$ cat src/rtl/uart_rx_ip.sv
// UART 8N1 receiver for the SoC local bus: synchroniser, bit-timing FSM, RX FIFO
// and the RXDATA / STATUS / DIV register block.
module uart_rx_ip #(
  parameter int CLKS_PER_BIT = 234,
  parameter int FIFO_DEPTH   = 4
) (
  input  logic        clk,
  input  logic        rst,
  input  logic        i_uart_rx,
  input  logic [31:0] waddr,
  input  logic [31:0] wdata,
  input  logic        wen,
  input  logic [3:0]  wstrb,
  output logic        wready,
  input  logic [31:0] raddr,
  input  logic        ren,
  output logic [31:0] rdata,
  output logic        rvalid,
  output logic        o_rx_irq
);

  localparam int          AW      = $clog2(FIFO_DEPTH);
  localparam logic [15:0] DIV_RST = 16'(CLKS_PER_BIT);
  localparam logic [15:0] DIV_MIN = 16'd4;

  localparam logic [3:0] OFF_RXDATA = 4'h0;
  localparam logic [3:0] OFF_STATUS = 4'h4;
  localparam logic [3:0] OFF_DIV    = 4'h8;

  typedef enum logic [1:0] {
    ST_IDLE,
    ST_START,
    ST_DATA,
    ST_STOP
  } rx_state_t;

  // Bus handshake: ren/wen are single-cycle strobes that never overlap; every
  // ren is answered by exactly one rvalid pulse the next cycle, every wen by
  // one wready pulse the next cycle. There is no back-pressure on either side.

  logic [3:0] roff;
  logic [3:0] woff;
  assign roff = raddr[3:0];
  assign woff = waddr[3:0];

  logic unused_bits;
  assign unused_bits = ^{waddr[31:4], raddr[31:4], wdata[31:16], wstrb[3:2]};

  // ---------------------------------------------------------------------------
  // Line synchroniser and start-edge detect
  // ---------------------------------------------------------------------------
  logic sync1;
  logic sync2;
  logic rx_d;
  logic start_edge;

  always_ff @(posedge clk) begin
    if (rst) begin
      sync1 <= 1'b1;
      sync2 <= 1'b1;
      rx_d  <= 1'b1;
    end else begin
      sync1 <= i_uart_rx;
      sync2 <= sync1;
      rx_d  <= sync2;
    end
  end

  assign start_edge = rx_d & ~sync2;

  // ---------------------------------------------------------------------------
  // Bit-timing FSM
  // ---------------------------------------------------------------------------
  logic [15:0] div_reg;
  rx_state_t   rx_state;
  rx_state_t   rx_state_next;
  logic [15:0] cnt;
  logic [15:0] cnt_next;
  logic [15:0] div_q;
  logic [15:0] div_q_next;
  logic [2:0]  bit_idx;
  logic [2:0]  bit_idx_next;
  logic [7:0]  shift;
  logic [7:0]  shift_next;
  logic        push_req;
  logic        frame_evt;

  always_ff @(posedge clk) begin
    if (rst) begin
      rx_state <= ST_IDLE;
      cnt      <= 16'd0;
      div_q    <= DIV_RST;
      bit_idx  <= 3'd0;
      shift    <= 8'd0;
    end else begin
      rx_state <= rx_state_next;
      cnt      <= cnt_next;
      div_q    <= div_q_next;
      bit_idx  <= bit_idx_next;
      shift    <= shift_next;
    end
  end

  always_comb begin
    rx_state_next = rx_state;
    cnt_next      = cnt;
    div_q_next    = div_q;
    bit_idx_next  = bit_idx;
    shift_next    = shift;
    push_req      = 1'b0;
    frame_evt     = 1'b0;

    unique case (rx_state)
      ST_IDLE: begin
        // The divisor is frozen per frame so a DIV write mid-frame is harmless.
        if (start_edge) begin
          div_q_next    = div_reg;
          cnt_next      = div_reg >> 1;
          rx_state_next = ST_START;
        end
      end

      ST_START: begin
        if (cnt == 16'd0) begin
          if (!sync2) begin
            cnt_next      = div_q - 16'd1;
            bit_idx_next  = 3'd0;
            rx_state_next = ST_DATA;
          end else begin
            rx_state_next = ST_IDLE;
          end
        end else begin
          cnt_next = cnt - 16'd1;
        end
      end

      ST_DATA: begin
        if (cnt == 16'd0) begin
          shift_next = {sync2, shift[7:1]};
          cnt_next   = div_q - 16'd1;
          if (bit_idx == 3'd7) begin
            rx_state_next = ST_STOP;
          end else begin
            bit_idx_next = bit_idx + 3'd1;
          end
        end else begin
          cnt_next = cnt - 16'd1;
        end
      end

      ST_STOP: begin
        // Returning to IDLE at the stop midpoint lets a back-to-back start be seen.
        if (cnt == 16'd0) begin
          rx_state_next = ST_IDLE;
          if (sync2) begin
            push_req = 1'b1;
          end else begin
            frame_evt = 1'b1;
          end
        end else begin
          cnt_next = cnt - 16'd1;
        end
      end

      default: begin
        rx_state_next = ST_IDLE;
      end
    endcase
  end

  // ---------------------------------------------------------------------------
  // RX FIFO
  // ---------------------------------------------------------------------------
  logic [7:0]  mem [FIFO_DEPTH];
  logic [AW:0] wr_ptr;
  logic [AW:0] rd_ptr;
  logic [AW:0] count;
  logic        empty;
  logic        full;
  logic        pop;
  logic        push;
  logic        ovr_evt;
  logic [7:0]  head;

  assign count = wr_ptr - rd_ptr;
  assign empty = (wr_ptr == rd_ptr);
  assign full  = (wr_ptr[AW] != rd_ptr[AW]) && (wr_ptr[AW-1:0] == rd_ptr[AW-1:0]);
  assign head  = mem[rd_ptr[AW-1:0]];

  assign pop     = ren && (roff == OFF_RXDATA) && !empty;
  // A same-cycle pop frees the slot, so a push into a full FIFO still lands.
  assign push    = push_req && (!full || pop);
  assign ovr_evt = push_req && full && !pop;

  always_ff @(posedge clk) begin
    if (rst) begin
      wr_ptr <= '0;
      rd_ptr <= '0;
    end else begin
      if (push) begin
        wr_ptr <= wr_ptr + 1'b1;
      end
      if (pop) begin
        rd_ptr <= rd_ptr + 1'b1;
      end
    end
  end

  always_ff @(posedge clk) begin
    if (push) begin
      mem[wr_ptr[AW-1:0]] <= shift;
    end
  end

  assign o_rx_irq = ~empty;

  // ---------------------------------------------------------------------------
  // Sticky flags and DIV register
  // ---------------------------------------------------------------------------
  logic        overrun;
  logic        frame_err;
  logic        clr_ovr;
  logic        clr_ferr;
  logic        wr_div;
  logic [15:0] div_wr_val;
  logic [15:0] div_wr_clamped;

  assign clr_ovr  = wen && (woff == OFF_STATUS) && wstrb[0] && wdata[2];
  assign clr_ferr = wen && (woff == OFF_STATUS) && wstrb[0] && wdata[3];
  assign wr_div   = wen && (woff == OFF_DIV);

  always_comb begin
    div_wr_val = div_reg;
    if (wstrb[0]) begin
      div_wr_val[7:0] = wdata[7:0];
    end
    if (wstrb[1]) begin
      div_wr_val[15:8] = wdata[15:8];
    end
  end

  assign div_wr_clamped = (div_wr_val < DIV_MIN) ? DIV_MIN : div_wr_val;

  always_ff @(posedge clk) begin
    if (rst) begin
      overrun   <= 1'b0;
      frame_err <= 1'b0;
      div_reg   <= DIV_RST;
    end else begin
      // An event in the same cycle as a W1C wins.
      overrun   <= (overrun & ~clr_ovr) | ovr_evt;
      frame_err <= (frame_err & ~clr_ferr) | frame_evt;
      if (wr_div) begin
        div_reg <= div_wr_clamped;
      end
    end
  end

  // ---------------------------------------------------------------------------
  // Read mux and bus response registers
  // ---------------------------------------------------------------------------
  logic [2:0]  status_cnt;
  logic [31:0] rd_mux;

  assign status_cnt = 3'(count);

  always_comb begin
    rd_mux = 32'd0;
    case (roff)
      OFF_RXDATA: rd_mux = empty ? 32'd0 : {23'd0, 1'b1, head};
      OFF_STATUS: rd_mux = {25'd0, status_cnt, frame_err, overrun, full, ~empty};
      OFF_DIV:    rd_mux = {16'd0, div_reg};
      default:    rd_mux = 32'd0;
    endcase
  end

  always_ff @(posedge clk) begin
    if (rst) begin
      rdata  <= 32'd0;
      rvalid <= 1'b0;
      wready <= 1'b0;
    end else begin
      rvalid <= ren;
      wready <= wen;
      if (ren) begin
        rdata <= rd_mux;
      end
    end
  end

endmodule

$ cat config.mk
export PLATFORM = asap7
export DESIGN_NAME = uart_rx_ip
export DESIGN_NICKNAME = d
export VERILOG_FILES = /design/src/rtl/uart_rx_ip.sv
export SDC_FILE = /design/constraint.sdc
export NUM_CORES = 1
export LEC_CHECK = 0
export BUFFER_PORTS_ARGS = -buffer_cell BUFx2_ASAP7_75t_R
export CORE_MARGIN = 1
export CORE_UTILIZATION = 25
export CORNER = TC
export DETAILED_ROUTE_END_ITERATION = 10
export PLACE_DENSITY = 0.55
export SLEW_MARGIN = 20
export SYNTH_ARGS = -nofsm -noshare
export SYNTH_HDL_FRONTEND = slang
export SYNTH_SLANG_ARGS = --single-unit
$ cat constraint.sdc
# times in ps, capacitances in fF
create_clock -name clk -period 840 [get_ports clk]
set_input_delay 42 -clock clk [delete_from_list [all_inputs] [get_ports clk]]
set_output_delay 42 -clock clk [all_outputs]
set_load 5 [all_outputs]
# Word-level counts from Yosys, hierarchy flattened
# Memories as Yosys holds them, arrays and structs flattened. A register that Yosys moved wholly into a read port is not among the register bits.
# Index checks and enable logic that the tools add are counted.
dict set report classes {
  n_addsub 6
  n_lt_le_gt_ge 1
  eq_ne 20
  muxes 33
  bitwise_logic 9
  reduce_logical 24
}
# cell count
set ops {}
lappend ops {{16-bit two-way mux} 6}
lappend ops {{16-bit one-hot mux with 4 select lines} 1}
lappend ops {{16-bit one-hot mux with 3 select lines} 1}
lappend ops {{16-bit by 1-bit subtractor with 16-bit output (second input constant)} 2}
lappend ops {{16-bit zero test} 1}
lappend ops {{16-bit by 3-bit < comparator with 1-bit output (second input constant)} 1}
lappend ops {{2-bit two-way mux} 8}
lappend ops {{8-bit two-way mux} 2}
lappend ops {{2-bit != test (second input constant)} 8}
lappend ops {{3-bit two-way mux} 4}
lappend ops {{1-bit logical AND} 11}
lappend ops {{5-bit AND reduction} 2}
lappend ops {{3-bit by 1-bit adder with 3-bit output (second input constant)} 3}
lappend ops {{9-bit two-way mux} 1}
lappend ops {{4-bit by 3-bit equality test with 1-bit output (second input constant)} 2}
lappend ops {{4-bit equality test (second input constant)} 2}
lappend ops {{1-bit two-way mux} 8}
lappend ops {{2-bit one-hot mux with 4 select lines} 1}
lappend ops {{3-bit one-hot mux with 2 select lines} 1}
lappend ops {{2-bit equality test (second input constant)} 2}
lappend ops {{4-bit zero test} 1}
lappend ops {{1-bit NOT} 4}
lappend ops {{2-bit AND reduction} 2}
lappend ops {{1-bit bitwise AND} 3}
lappend ops {{other kinds (13)} 16}
dict set report totals {
  register_bits 106
  mem_bits_rw 32
  inputBits 105
  out_inout_bits 35
  elab_cells 110
  n_memories 1
}
# name words word_bits read_ports rd_clocked_by_memory_dff wr line
set mem_list {}
lappend mem_list {mem 4 8 1 1 1 174} ;# logic [7:0] mem [FIFO_DEPTH];

# Depth between registers and ports, before layout
# Gate-level depths: netlist (run 1).
dict set report logic_depth {
  depth_word 7
  ltp_mapped 9
  mapped_depth_nobuf 7
}

# Least setup slack after synthesis (run 1)
# No wires, ideal clock.
dict set report synth_timing {
  kind {flip-flop to flip-flop}
  startpoint {reg cnt[1]}
  endpoint {reg wr_ptr[2]}
  setup_ps 17.5
  arrival_ps 321.0
  required_time_ps 822.5
  path_slack_ps 501.6
  path_stages_with_launch 8
  n_path_buf 1
  period_less_slack_ps 338.4
  path_cell_list {DFFHQNx1 AND5x2 NAND2x2 OR5x1 OR4x1 BUFx6f XOR2x2 AND2x2}
}
dict set report synth_via {
  elab_chain_cells 4
}
# element line
set synth_lines {}
lappend synth_lines {{start: declaration} 77} ;# logic [15:0] cnt;
lappend synth_lines {{start signal: assignment} 97} ;# cnt <= cnt_next;
lappend synth_lines {{16-bit zero test} 153} ;# if (cnt == 16'd0) begin
lappend synth_lines {{1-bit two-way mux} 153}
lappend synth_lines {{1-bit two-way mux} 113} ;# unique case (rx_state)
lappend synth_lines {{1-bit logical AND} 192} ;# assign push = push_req && (!full || pop);
lappend synth_lines {{end signal: assignment} 201} ;# wr_ptr <= wr_ptr + 1'b1;
lappend synth_lines {{end: declaration} 175} ;# logic [AW:0] wr_ptr;
# No other way between the ends.
# A chain may end at the register's enable or synchronous reset.

# Worst setup path in the final report (run 1)
dict set report layout_timing {
  startpoint {reg rx_state[0]}
  endpoint {reg wr_ptr[2]}
}
dict set report layout_via {
  elab_chain_cells 3
}
# element line
set layout_lines {}
lappend layout_lines {{start: declaration} 75} ;# rx_state_t rx_state;
lappend layout_lines {{start signal: assignment} 96} ;# rx_state <= rx_state_next;
lappend layout_lines {{2-bit equality test} 113}
lappend layout_lines {{1-bit two-way mux} 113}
lappend layout_lines {{1-bit logical AND} 192}
# No other way between the ends.

==> key figures, run 1 <==
Timing
  – Slew @ Worst Pin: 198 ps
  – Setup TNS: 0 ps
  – Final Slew Violations: 0
  – Setup violators final: 0
  – Skew final: 5.16 ps
  – RSZ-0062 raised after global routing: false
  – Final min period: 460 ps
  – Rel. slew slack: 0.380
  – F_max: 2170 MHz
  – Final hold viol count: 0
  – Crit share post-route: 0.548

Global routing
  – Largest net degree at the start of global routing: 51
  – M3 Usage GRT: 0.102
  – Grt M2 use: 0.134
  – Gr usage total: 0.0546
  – GRT overflow: 0
  – M4 Track Usage GR: 0.0139
  – Vias in the first global route: 6140
  – GRT Max-Usage Layer: M2
  – First-pass GRT wire length: 3300 um

Floorplan
  – Starting Density: 0.254
  – Core ar.: 383 um^2
  – Die Y: 21.7 um
  – Cell Rows: 72
  – I/O pins: 140
  – Chip width: 21.7 um
  – Die ar.: 473 um^2

Setup path
  – Crit end category: flip-flop
  – Buf+Inv Stages, Crit Path: 0
  – Slowest CP cell: DFFHQNx1
  – Worst R2R Start: rx_state[0]
  – Crit Path Max Fanout: 22
  – R2r worst-path depth: 5
  – Reg2reg end: wr_ptr[2]
  – Crit-path cells: OR2x4 > OR5x1 > OR4x1 > XOR2x2 > AND2x2
  – CP Depth: 5
  – R2r setup slk: 380 ps
  – Worst Setup Path Type: reg -> reg
  – CP arrival: 530 ps
  – Critical Path RT: 910 ps
  – CP startpoint kind: flip-flop
  – Slowest stage delay, CP: 124 ps
  – Largest delay share family, worst path: simple AND/OR/NAND/NOR gates

Layout
  – Max FFs per register: 32
  – Commonest non-fill, non-tap cell in the layout: DFFHQNx1
  – Area grow syn2layout: 10.8%
  – Final non-filler cell area: 108 um^2
  – Layout cell share with drive strength beyond 1: 0.367
  – Inserted Diodes: 0
  – Fin util: 0.282
  – Commonest non-fill, non-tap cells in the layout: 124 x DFFHQNx1, 81 x INVx1, 79 x NAND2x1, 71 x OA211x2, 70 x BUFx2
  – Final #Nets: 904

Power
  – Worst VDD drop: 1190 uV
  – LEAKAGE: 102 nW
  – PD cells: 4080 nW/um^2

CTS
  – Postcts setup bufs: 0
  – CTS H-tree lvls: 4
  – Skew-Pair Late Insertion Delay: 84 ps
  – Clock sinks: 124
  – TritonCTS buffer count: 17
  – TritonCTS clock tree: built
  – CTS root buf: BUFx4
  – Maximum clock insertion buffer count: 2
  – Reg clk slew, reported paths: 15 ps

Synth
  – Synthesized area: 97.4 um^2
  – Simple-Gate Fraction of Synth Area: 0.220
  – Post-synth top flop: DFFHQNx1
  – Complex-gate fraction of the synthesized area: 0.254
  – Syn Area/Cell: 0.129 um^2
  – Main combinational cell family by area after synthesis: compound AO/OA/AOI/OAI gates
  – Asr flop ratio synth: 0
  – Seq cells post-synth: 124
  – Seq/Total Area, Yosys: 0.371
  – Adder-cell area share of the yosys netlist: 0.00748
  – Yosys cell types: 40
  – Syn Inst Count: 754
  – XOR/XNOR share of the synthesized area: 0.0609
  – Ys Warns: 1

Routing
  – DRC violation count after routing: 0
  – Initial DRC Count: 163
  – DR vias: 6641
  – Drt via density: 6.95
  – Drt total wl: 2110 um
  – Pre-antenna DRT Iters: 4
  – Final ANT Viol Nets: 0
  – WL/cell: 2.21 um

Min path
  – Hold Crit Depth: 3
  – Hold_sp: wdata[0]
  – Hold path endpoint: div_reg[0]
  – Hold Crit Class: in -> reg

Placement
  – Port Buffers: 49
  – DP Area: 102 um^2
  – Hpwl dp: 1530 um
  – RePlAce Congestion: 0.545

Run status
  – Status: complete, no violations

Job
  – MaxCap Viol Count: 0
worst register-to-register path, stage by stage (launching register included):
cell and delay, ps:
DFFHQNx1 124, OR2x4 72, OR5x1 68, OR4x1 103
XOR2x2 59, AND2x2 20
Yosys cell counts (2+ instances only):
cell | number | area, um^2
BUFx6f | 2 | 0.292
MAJx2 | 4 | 0.525
AO21x1 | 35 | 3.06
AND3x1 | 32 | 2.80
OAI21x1 | 10 | 1.17
NOR2x1 | 23 | 2.01
XOR2x2 | 15 | 2.41
BUFx3 | 3 | 0.262
OAI22x1 | 2 | 0.292
AO22x1 | 2 | 0.262
AND5x1 | 5 | 0.583
XNOR2x2 | 22 | 3.53
OA22x2 | 4 | 0.583
AND4x2 | 4 | 0.467
AO221x1 | 11 | 1.60
OR5x1 | 2 | 0.233
AND4x1 | 11 | 1.12
OR2x2 | 2 | 0.175
DFFHQNx1 | 124 | 36.2
OA21x2 | 35 | 3.57
AOI211x1 | 13 | 2.27
AND2x2 | 34 | 2.97
AO32x1 | 2 | 0.233
OR4x1 | 8 | 0.816
AOI21x1 | 27 | 3.15
NAND2x1 | 79 | 6.91
OA211x2 | 71 | 8.28
OR3x1 | 28 | 2.45
INVx1 | 81 | 3.54
BUFx2 | 53 | 3.86
cell families (layout without fill, tap and decap cells):
logic type	Yosys count	after routing
and+or+nand+nor	233	233
AOI/OAI and AO/OA	213	213
buffers and inverters	141	183
DFF	124	124
xor gates and xnor gates	37	37
adders and majority gates	5	5
other	1	16
power by group:
part           total [W]  switching (W)  internal (W)
clock network   0.000188      0.0000706      0.000117
logic          0.0000628      0.0000323     0.0000304
registers       0.000189     0.00000666      0.000182
total           0.000440       0.000110      0.000330
metrics by stage:
step / hold WS, ps / instances / total power, W / setup slack, ps
global route: 2.32 / 955 / 0.000451 / 366
global placement: 45.9 / 903 / 0.000256 / 380
detailed placement: 46.2 / 906 / 0.000256 / 378
floorplan: 45.7 / 769 / 0.000249 / 502
CTS: 3.44 / 955 / 0.000442 / 380
finish: 3.41 / 955 / 0.000440 / 380
final cells by class:
type / instances / area, um^2
Multi-Input combinational cell: 488 / 52.8
Clock inverter: 3 / 0.219
Timing Repair Buffer: 70 / 5.34
Fill cell: 1701 / 275
Sequential cell: 124 / 36.2
Tie cell: 16 / 0.700
Tap cell: 144 / 4.20
Inverter: 81 / 3.54
Clock buffer: 29 / 4.94
what timing repair did:
item                      4_1_cts  5_1_grt
hold buffers                   17        0
hold endpoints to repair       15        0
gates resized for setup         0        0
layer usage:
metal	wire, um	vias to the layer above	part of all wire
M7	0	-	0
M6	0	0	0
M5	58	0	0.027
M4	109	49	0.052
M3	980	227	0.46
M2	963	3696	0.46
M1	-	2669	-
worst max-delay path by stage:
stage | start | endpoint | slack [ps]
3_5_place_dp | rx_state[0] | wr_ptr[2] | 378
2_1_floorplan | cnt[1] | wr_ptr[2] | 502
6_report | rx_state[0] | wr_ptr[2] | 380
4_1_cts | rx_state[0] | wr_ptr[2] | 380
5_1_grt | rx_state[0] | wr_ptr[2] | 366
3_3_place_gp | rx_state[0] | wr_ptr[2] | 380
(Power assumes the default switching activity.)
==> run 2: changes to the inputs <==
PLACE_DENSITY = 0.56   (was 0.55)
clock period = 400 ps   (was 840 ps; I/O delays follow)
==> run 2 against run 1 <==
Sequential share of layout area shrank 0.89 points. First-iteration DRC count shrank 8.6%. Combinational power grew 140%. Setup slack lost 340 ps. Sequential cell count is the same. Critical endpoint is now mem[3][0]. Largest cell class unchanged. Via count grew 4.2%.
==> key figures, run 2 (synthesized netlist as in run 1, its figures left out) <==
Run status
  – Status: complete, no violations

Setup path
  – R2r setup slk: 39 ps (-341 ps)
  – CP arrival: 428 ps (-101 ps)
  – Crit end category: flip-flop
  – Worst R2R Start: cnt[3]
  – CP startpoint kind: flip-flop
  – Critical Path RT: 468 ps (-442 ps)
  – Crit Path Max Fanout: 16 (-27%)
  – Reg2reg end: mem[3][0]
  – Worst Setup Path Type: reg -> reg
  – R2r worst-path depth: 7 (+2)

Min path
  – Hold path endpoint: div_reg[3]
  – Hold Crit Depth: 4 (+1)
  – Hold_sp: wdata[3]
  – Hold Crit Class: in -> reg

Placement
  – RePlAce Congestion: 0.556 (+2.0%)
  – Placed insts: 922 (+1.8%)
  – Port Buffers: 49 (unchanged)
  – DP Worst Slack: 44.2 ps (-333 ps)
  – Hpwl dp: 1570 um (+2.5%)

Floorplan
  – Die Y: 21.7 um (unchanged)
  – Cell Rows: 72 (unchanged)
  – Die ar.: 473 um^2 (unchanged)
  – Chip width: 21.7 um (unchanged)
  – Starting Density: 0.254 (unchanged)
  – I/O pins: 140 (unchanged)
  – Core ar.: 383 um^2 (unchanged)

Global routing
  – Vias in the first global route: 6213 (+1.2%)
  – Gr usage total: 0.0557 (+0.00108)
  – Largest net degree at the start of global routing: 37 (-27%)
  – GRT overflow: 0 (unchanged)
  – First-pass GRT wire length: 3340 um (+1.1%)

CTS
  – Maximum clock insertion buffer count: 2 (unchanged)
  – TritonCTS buffer count: 17 (unchanged)
  – Reg clk slew, reported paths: 14 ps (about the same)
  – CTS H-tree lvls: 4 (unchanged)
  – TritonCTS clock tree: built
  – CTS root buf: BUFx4
  – Gates resized, CTS repair: 0 (unchanged)
  – Clock sinks: 124 (unchanged)
  – Skew-Pair Late Insertion Delay: 84 ps (about the same)

Timing
  – F_max: 2770 MHz (+27%)
  – Slew @ Worst Pin: 175 ps (-23.7 ps)
  – Setup violators final: 0 (unchanged)
  – Rel. slew slack: 0.454 (+0.0741)
  – Skew final: 5.45 ps (+0.291 ps)
  – Crit share post-route: 0.902 (+0.354)
  – Final Slew Violations: 0 (unchanged)
  – Fin worst setup slack: 39.2 ps (-341 ps)
  – Setup TNS: 0 ps (unchanged)
  – RSZ-0062 raised after global routing: false
  – WHS: 4.06 ps (+0.652 ps)
  – Final min period: 361 ps (-99.1 ps)
  – Final hold viol count: 0 (unchanged)

Layout
  – Commonest non-fill, non-tap cell in the layout: DFFHQNx1
  – Max FFs per register: 32 (unchanged)
  – Fin util: 0.289 (+0.00769)
  – Layout cell share with drive strength beyond 1: 0.399 (+0.0318)
  – Area grow syn2layout: 13.8%
  – Commonest non-fill, non-tap cells in the layout: 124 x DFFHQNx1, 101 x BUFx2, 81 x INVx1, 79 x NAND2x1, 71 x OA211x2
  – Fin cells: 998 (+4.5%)
  – Final #Nets: 950 (+5.1%)
  – Inserted Diodes: 0 (unchanged)

Routing
  – DR vias: 6918 (+4.2%)
  – DRC violation count after routing: 0 (unchanged)
  – Drt via density: 6.93 (-0.32%)
  – Pre-antenna DRT Iters: 3 (-1)
  – Drt total wl: 2170 um (+2.9%)
  – Initial DRC Count: 149 (-8.6%)
  – Final ANT Viol Nets: 0 (unchanged)
  – WL/cell: 2.18 um (-1.5%)

Job
  – MaxCap Viol Count: 0 (unchanged)

Power
  – Worst VDD drop: 2390 uV (+100%)
  – LEAKAGE: 106 nW (+3.4%)
  – PD cells: 8180 nW/um^2 (+100%)
-- run 2: where the power goes --
part,internal (W),switching [W]
logic,0.0000732,0.0000749
clock network,0.000224,0.000140
registers,0.000383,0.0000113
-- run 2: worst max path at each step --
stage,startpoint,endpoint,slack [ps]
2_1_floorplan,cnt[1],wr_ptr[2],62
3_3_place_gp,cnt[3],mem[3][0],44
3_5_place_dp,cnt[3],mem[3][0],44
4_1_cts,cnt[3],mem[3][0],46
5_1_grt,cnt[3],mem[3][0],34
6_report,cnt[3],mem[3][0],39
-- run 2: routing by layer --
metal | wire length [um] | vias up | GRT usage
M1 | - | 2758 | -
M2 | 944 | 3792 | 0.135
M3 | 1020 | 322 | 0.106
M4 | 151 | 46 | 0.0136
M5 | 57 | 0 | 0.0177
M6 | 0 | 0 | 0
M7 | 0 | - | 0
-- run 2: per-stage QoR --
| stage | area (um^2) | power (W) |
|---|---|---|
| finish | 111 | 0.000907 |
| global route | 111 | 0.000932 |
| CTS | 111 | 0.000912 |
| detailed placement | 103 | 0.000545 |
| global placement | 103 | 0.000545 |
| floorplan | 98.1 | 0.000522 |
-- run 2: worst max-delay path: stages, from the launching register on --
cell,delay (ps)
DFFHQNx1,66
AND5x2,53
NAND2x2,12
OR5x1,70
OR4x1,52
BUFx3,36
AND2x2,32
AOI21x1,12
-- run 2: layout make-up --
class                   instances  area [um^2]
multi-input cells             488         52.8
fillers                      1763          272
clock buffers                  29         4.64
inverters                      81         3.54
tie cells                      16        0.700
repair buffers                116         8.81
flip-flops and latches        124         36.2
well taps                     144         4.20
-- run 2: repair_timing --
item                                    CTS  global route
hold buffers                             45             2
endpoints found under the setup margin    0             0
endpoints found under the hold margin    21             2
setup buffers                             0             0
==> run 3: changes to the inputs <==
CTS_BUF_LIST = BUFx16f_ASAP7_75t_R   (was not set)
SETUP_SLACK_MARGIN = 50.0   (was not set)
==> run 3 against run 2 <==
Worst hold slack worse by 1.3 ps. Clock-buffer cell count is 12 lower. Register-to-register slack better by 15 ps. First-iteration DRC count is 8.7% higher. Critical path type unchanged. Global-route usage is 0.076 points lower. Clock power is 26% higher.
==> key figures, run 3 (synthesized netlist as in run 1, its figures left out) <==
Run status
  – Status: complete, no violations

Floorplan
  – Core ar.: 383 um^2 (unchanged)
  – Chip width: 21.7 um (unchanged)
  – Die ar.: 473 um^2 (unchanged)
  – Starting Density: 0.254 (unchanged)
  – I/O pins: 140 (unchanged)
  – Cell Rows: 72 (unchanged)
  – Die Y: 21.7 um (unchanged)

Timing
  – Final min period: 346 ps (-15.3 ps)
  – Crit share post-route: 0.864 (-0.0382)
  – Slew @ Worst Pin: 176 ps (+1.01 ps)
  – Skew final: 8.74 ps (+3.29 ps)
  – Setup TNS: 0 ps (unchanged)
  – Setup violators final: 0 (unchanged)
  – F_max: 2890 MHz (+4.4%)
  – Fin worst setup slack: 54.5 ps (+15.3 ps)
  – Final Slew Violations: 0 (unchanged)
  – Final hold viol count: 0 (unchanged)
  – Rel. slew slack: 0.451 (-0.00316)
  – RSZ-0062 raised after global routing: true

Setup path
  – Crit Path Max Fanout: 7 (-9)
  – Crit-path cells: AND5x2 > NAND2x2 > OR5x2 > BUFx3 > OR3x1 > NOR2x1 > AOI21x1
  – CP startpoint kind: flip-flop
  – Worst Setup Path Type: reg -> reg
  – CP arrival: 394 ps (-35 ps)
  – R2r worst-path depth: 7 (unchanged)
  – Largest delay share family, worst path: simple AND/OR/NAND/NOR gates
  – Critical Path RT: 448 ps (-19 ps)
  – Slowest stage delay, CP: 65 ps (-5 ps)
  – Slowest CP cell: DFFHQNx1
  – CP Depth: 7 (unchanged)
  – Buf+Inv Stages, Crit Path: 1 (unchanged)
  – Crit end category: flip-flop

Power
  – Int Power: 0.000752 W (+10%)
  – PD cells: 9050 nW/um^2 (+11%)
  – Sequential share of power: 0.396 (-0.039)
  – Net Sw Frac: 0.249 (-0.000645)
  – LEAKAGE: 107 nW (+1.4%)
  – Comb power frac: 0.146 (-0.017)
  – Worst VDD drop: 4560 uV (+91%)
  – Clk pwr share: 0.458 (+0.057)
  – Sw power: 0.000249 W (+10%)

Global routing
  – GRT overflow: 0 (unchanged)
  – First-pass GRT wire length: 3290 um (-1.3%)
  – Largest net degree at the start of global routing: 37 (unchanged)
  – Gr usage total: 0.0549 (-0.000762)
  – Vias in the first global route: 6036 (-2.8%)

Layout
  – Inserted Diodes: 0 (unchanged)
  – Area grow syn2layout: 13.5%
  – Register area: 36.2 um^2 (unchanged)
  – Fin cells: 972 (-2.6%)
  – Final #Nets: 924 (-2.7%)
  – Filler Cells Inserted: 1749 (-0.79%)
  – Commonest non-fill, non-tap cells in the layout: 124 x DFFHQNx1, 86 x INVx1, 79 x NAND2x1, 71 x OA211x2, 65 x BUFx2
  – Fin util: 0.289 (-0.000647)
  – Max FFs per register: 32 (unchanged)
  – Multi-input logic area: 52.9 um^2 (about the same)
  – Layout cell share with drive strength beyond 1: 0.376 (-0.0237)
  – Commonest non-fill, non-tap cell in the layout: DFFHQNx1

CTS
  – TritonCTS clock tree: built
  – TritonCTS buffer count: 17 (unchanged)
  – Skew-Pair Late Insertion Delay: 62 ps (-22 ps)
  – Clock sinks: 124 (unchanged)
  – Maximum clock insertion buffer count: 2 (unchanged)
  – CTS H-tree lvls: 4 (unchanged)
  – Reg clk slew, reported paths: 11 ps (-3 ps)
  – CTS root buf: BUFx16f

Routing
  – Drt total wl: 2140 um (-1.5%)
  – Final ANT Viol Nets: 0 (unchanged)
  – M4 Wirelength: 147 um (-2.6%)
  – DRC violation count after routing: 0 (unchanged)
  – DR vias: 6834 (-1.2%)
  – WL/cell: 2.20 um (+1.1%)
  – WL M2: 933 um (-1.2%)
  – Routed M3 length: 996 um (-2.3%)
  – Initial DRC Count: 162 (+8.7%)
  – Pre-antenna DRT Iters: 4 (+1)
  – Drt via density: 7.03 (+1.4%)

Job
  – MaxCap Viol Count: 0 (unchanged)

Placement
  – Placed insts: 922 (unchanged)
  – Hpwl dp: 1570 um (unchanged)
  – Port Buffers: 49 (unchanged)
  – RePlAce Congestion: 0.556 (unchanged)
  – DP Worst Slack: 44.2 ps (unchanged)

Min path
  – Hold Crit Class: in -> reg
  – Hold Crit Depth: 3 (-1)
run 3: cell types whose count changed in the layout (fill, tap and decap cells not counted):
cell     before  now
INVx1        81   86
INVx2         0    7
OR5x1         2    1
BUFx3        19   22
BUFx4         1    0
BUFx10       17    0
OR5x2         0    1
BUFx6f        1    3
BUFx16f       0   17
BUFx4f        6    0
BUFx2       101   65
run 3: power groups by stage:
| stage | Clock [W] | Sequential [W] | Combinational (W) |
|---|---|---|---|
| final | 0.000459 | 0.000396 | 0.000146 |
| after global routing | 0.000478 | 0.000397 | 0.000153 |
| after CTS | 0.000465 | 0.000396 | 0.000144 |
| after detailed placement | 0 | 0.000405 | 0.000140 |
| after global placement | 0 | 0.000405 | 0.000140 |
| after floorplan | 0 | 0.000404 | 0.000117 |
run 3: what timing repair did:
action | in CTS | in global routing
pin swaps | 0 | 1
endpoints found under the hold margin | 13 | 2
setup buffers | 1 | 4
endpoints found under the setup margin | 8 | 9
gates resized for setup | 2 | 2
hold buffers | 14 | 2
run 3: final timing paths:
| kind | startpoint | to | slack, ps |
|---|---|---|---|
| hold reg to reg | sync1 | sync2 | 46 |
| setup / recovery | cnt[2] | mem[1][5] | 54 |
| setup reg to reg | cnt[2] | mem[1][5] | 54 |
| hold / removal | wdata[2] | overrun | 3 |
run 3: layout make-up:
cell class | count | area share
Clock buffer | 17 | 0.0493
Tie cell | 16 | 0.00633
Timing Repair Buffer | 90 | 0.0642
Inverter | 81 | 0.0320
Clock inverter | 12 | 0.00567
Sequential cell | 124 | 0.327
Multi-Input combinational cell | 488 | 0.478
Tap cell | 144 | 0.0380
run 3: per-layer routing:
metal,global-route usage,part of all wire,up-vias
M7,0,0,-
M6,0,0,0
M3,0.104,0.47,322
M2,0.133,0.44,3754
M5,0.0171,0.029,0
M4,0.0141,0.069,52
M1,-,-,2706
run 3: tightest hold or removal path, cell delays in order:
cell and delay, ps:
BUFx2 19, AOI21x1 12, OA21x2 23
run 3: metrics by stage:
step                power [W]  hold WS [ps]  area (um^2)
CTS                   0.00101         0.568          110
detailed placement   0.000545          46.3          103
global placement     0.000545          46.3          103
global route          0.00103          2.47          111
floorplan            0.000522          27.0         98.1
finish                0.00100          2.77          111
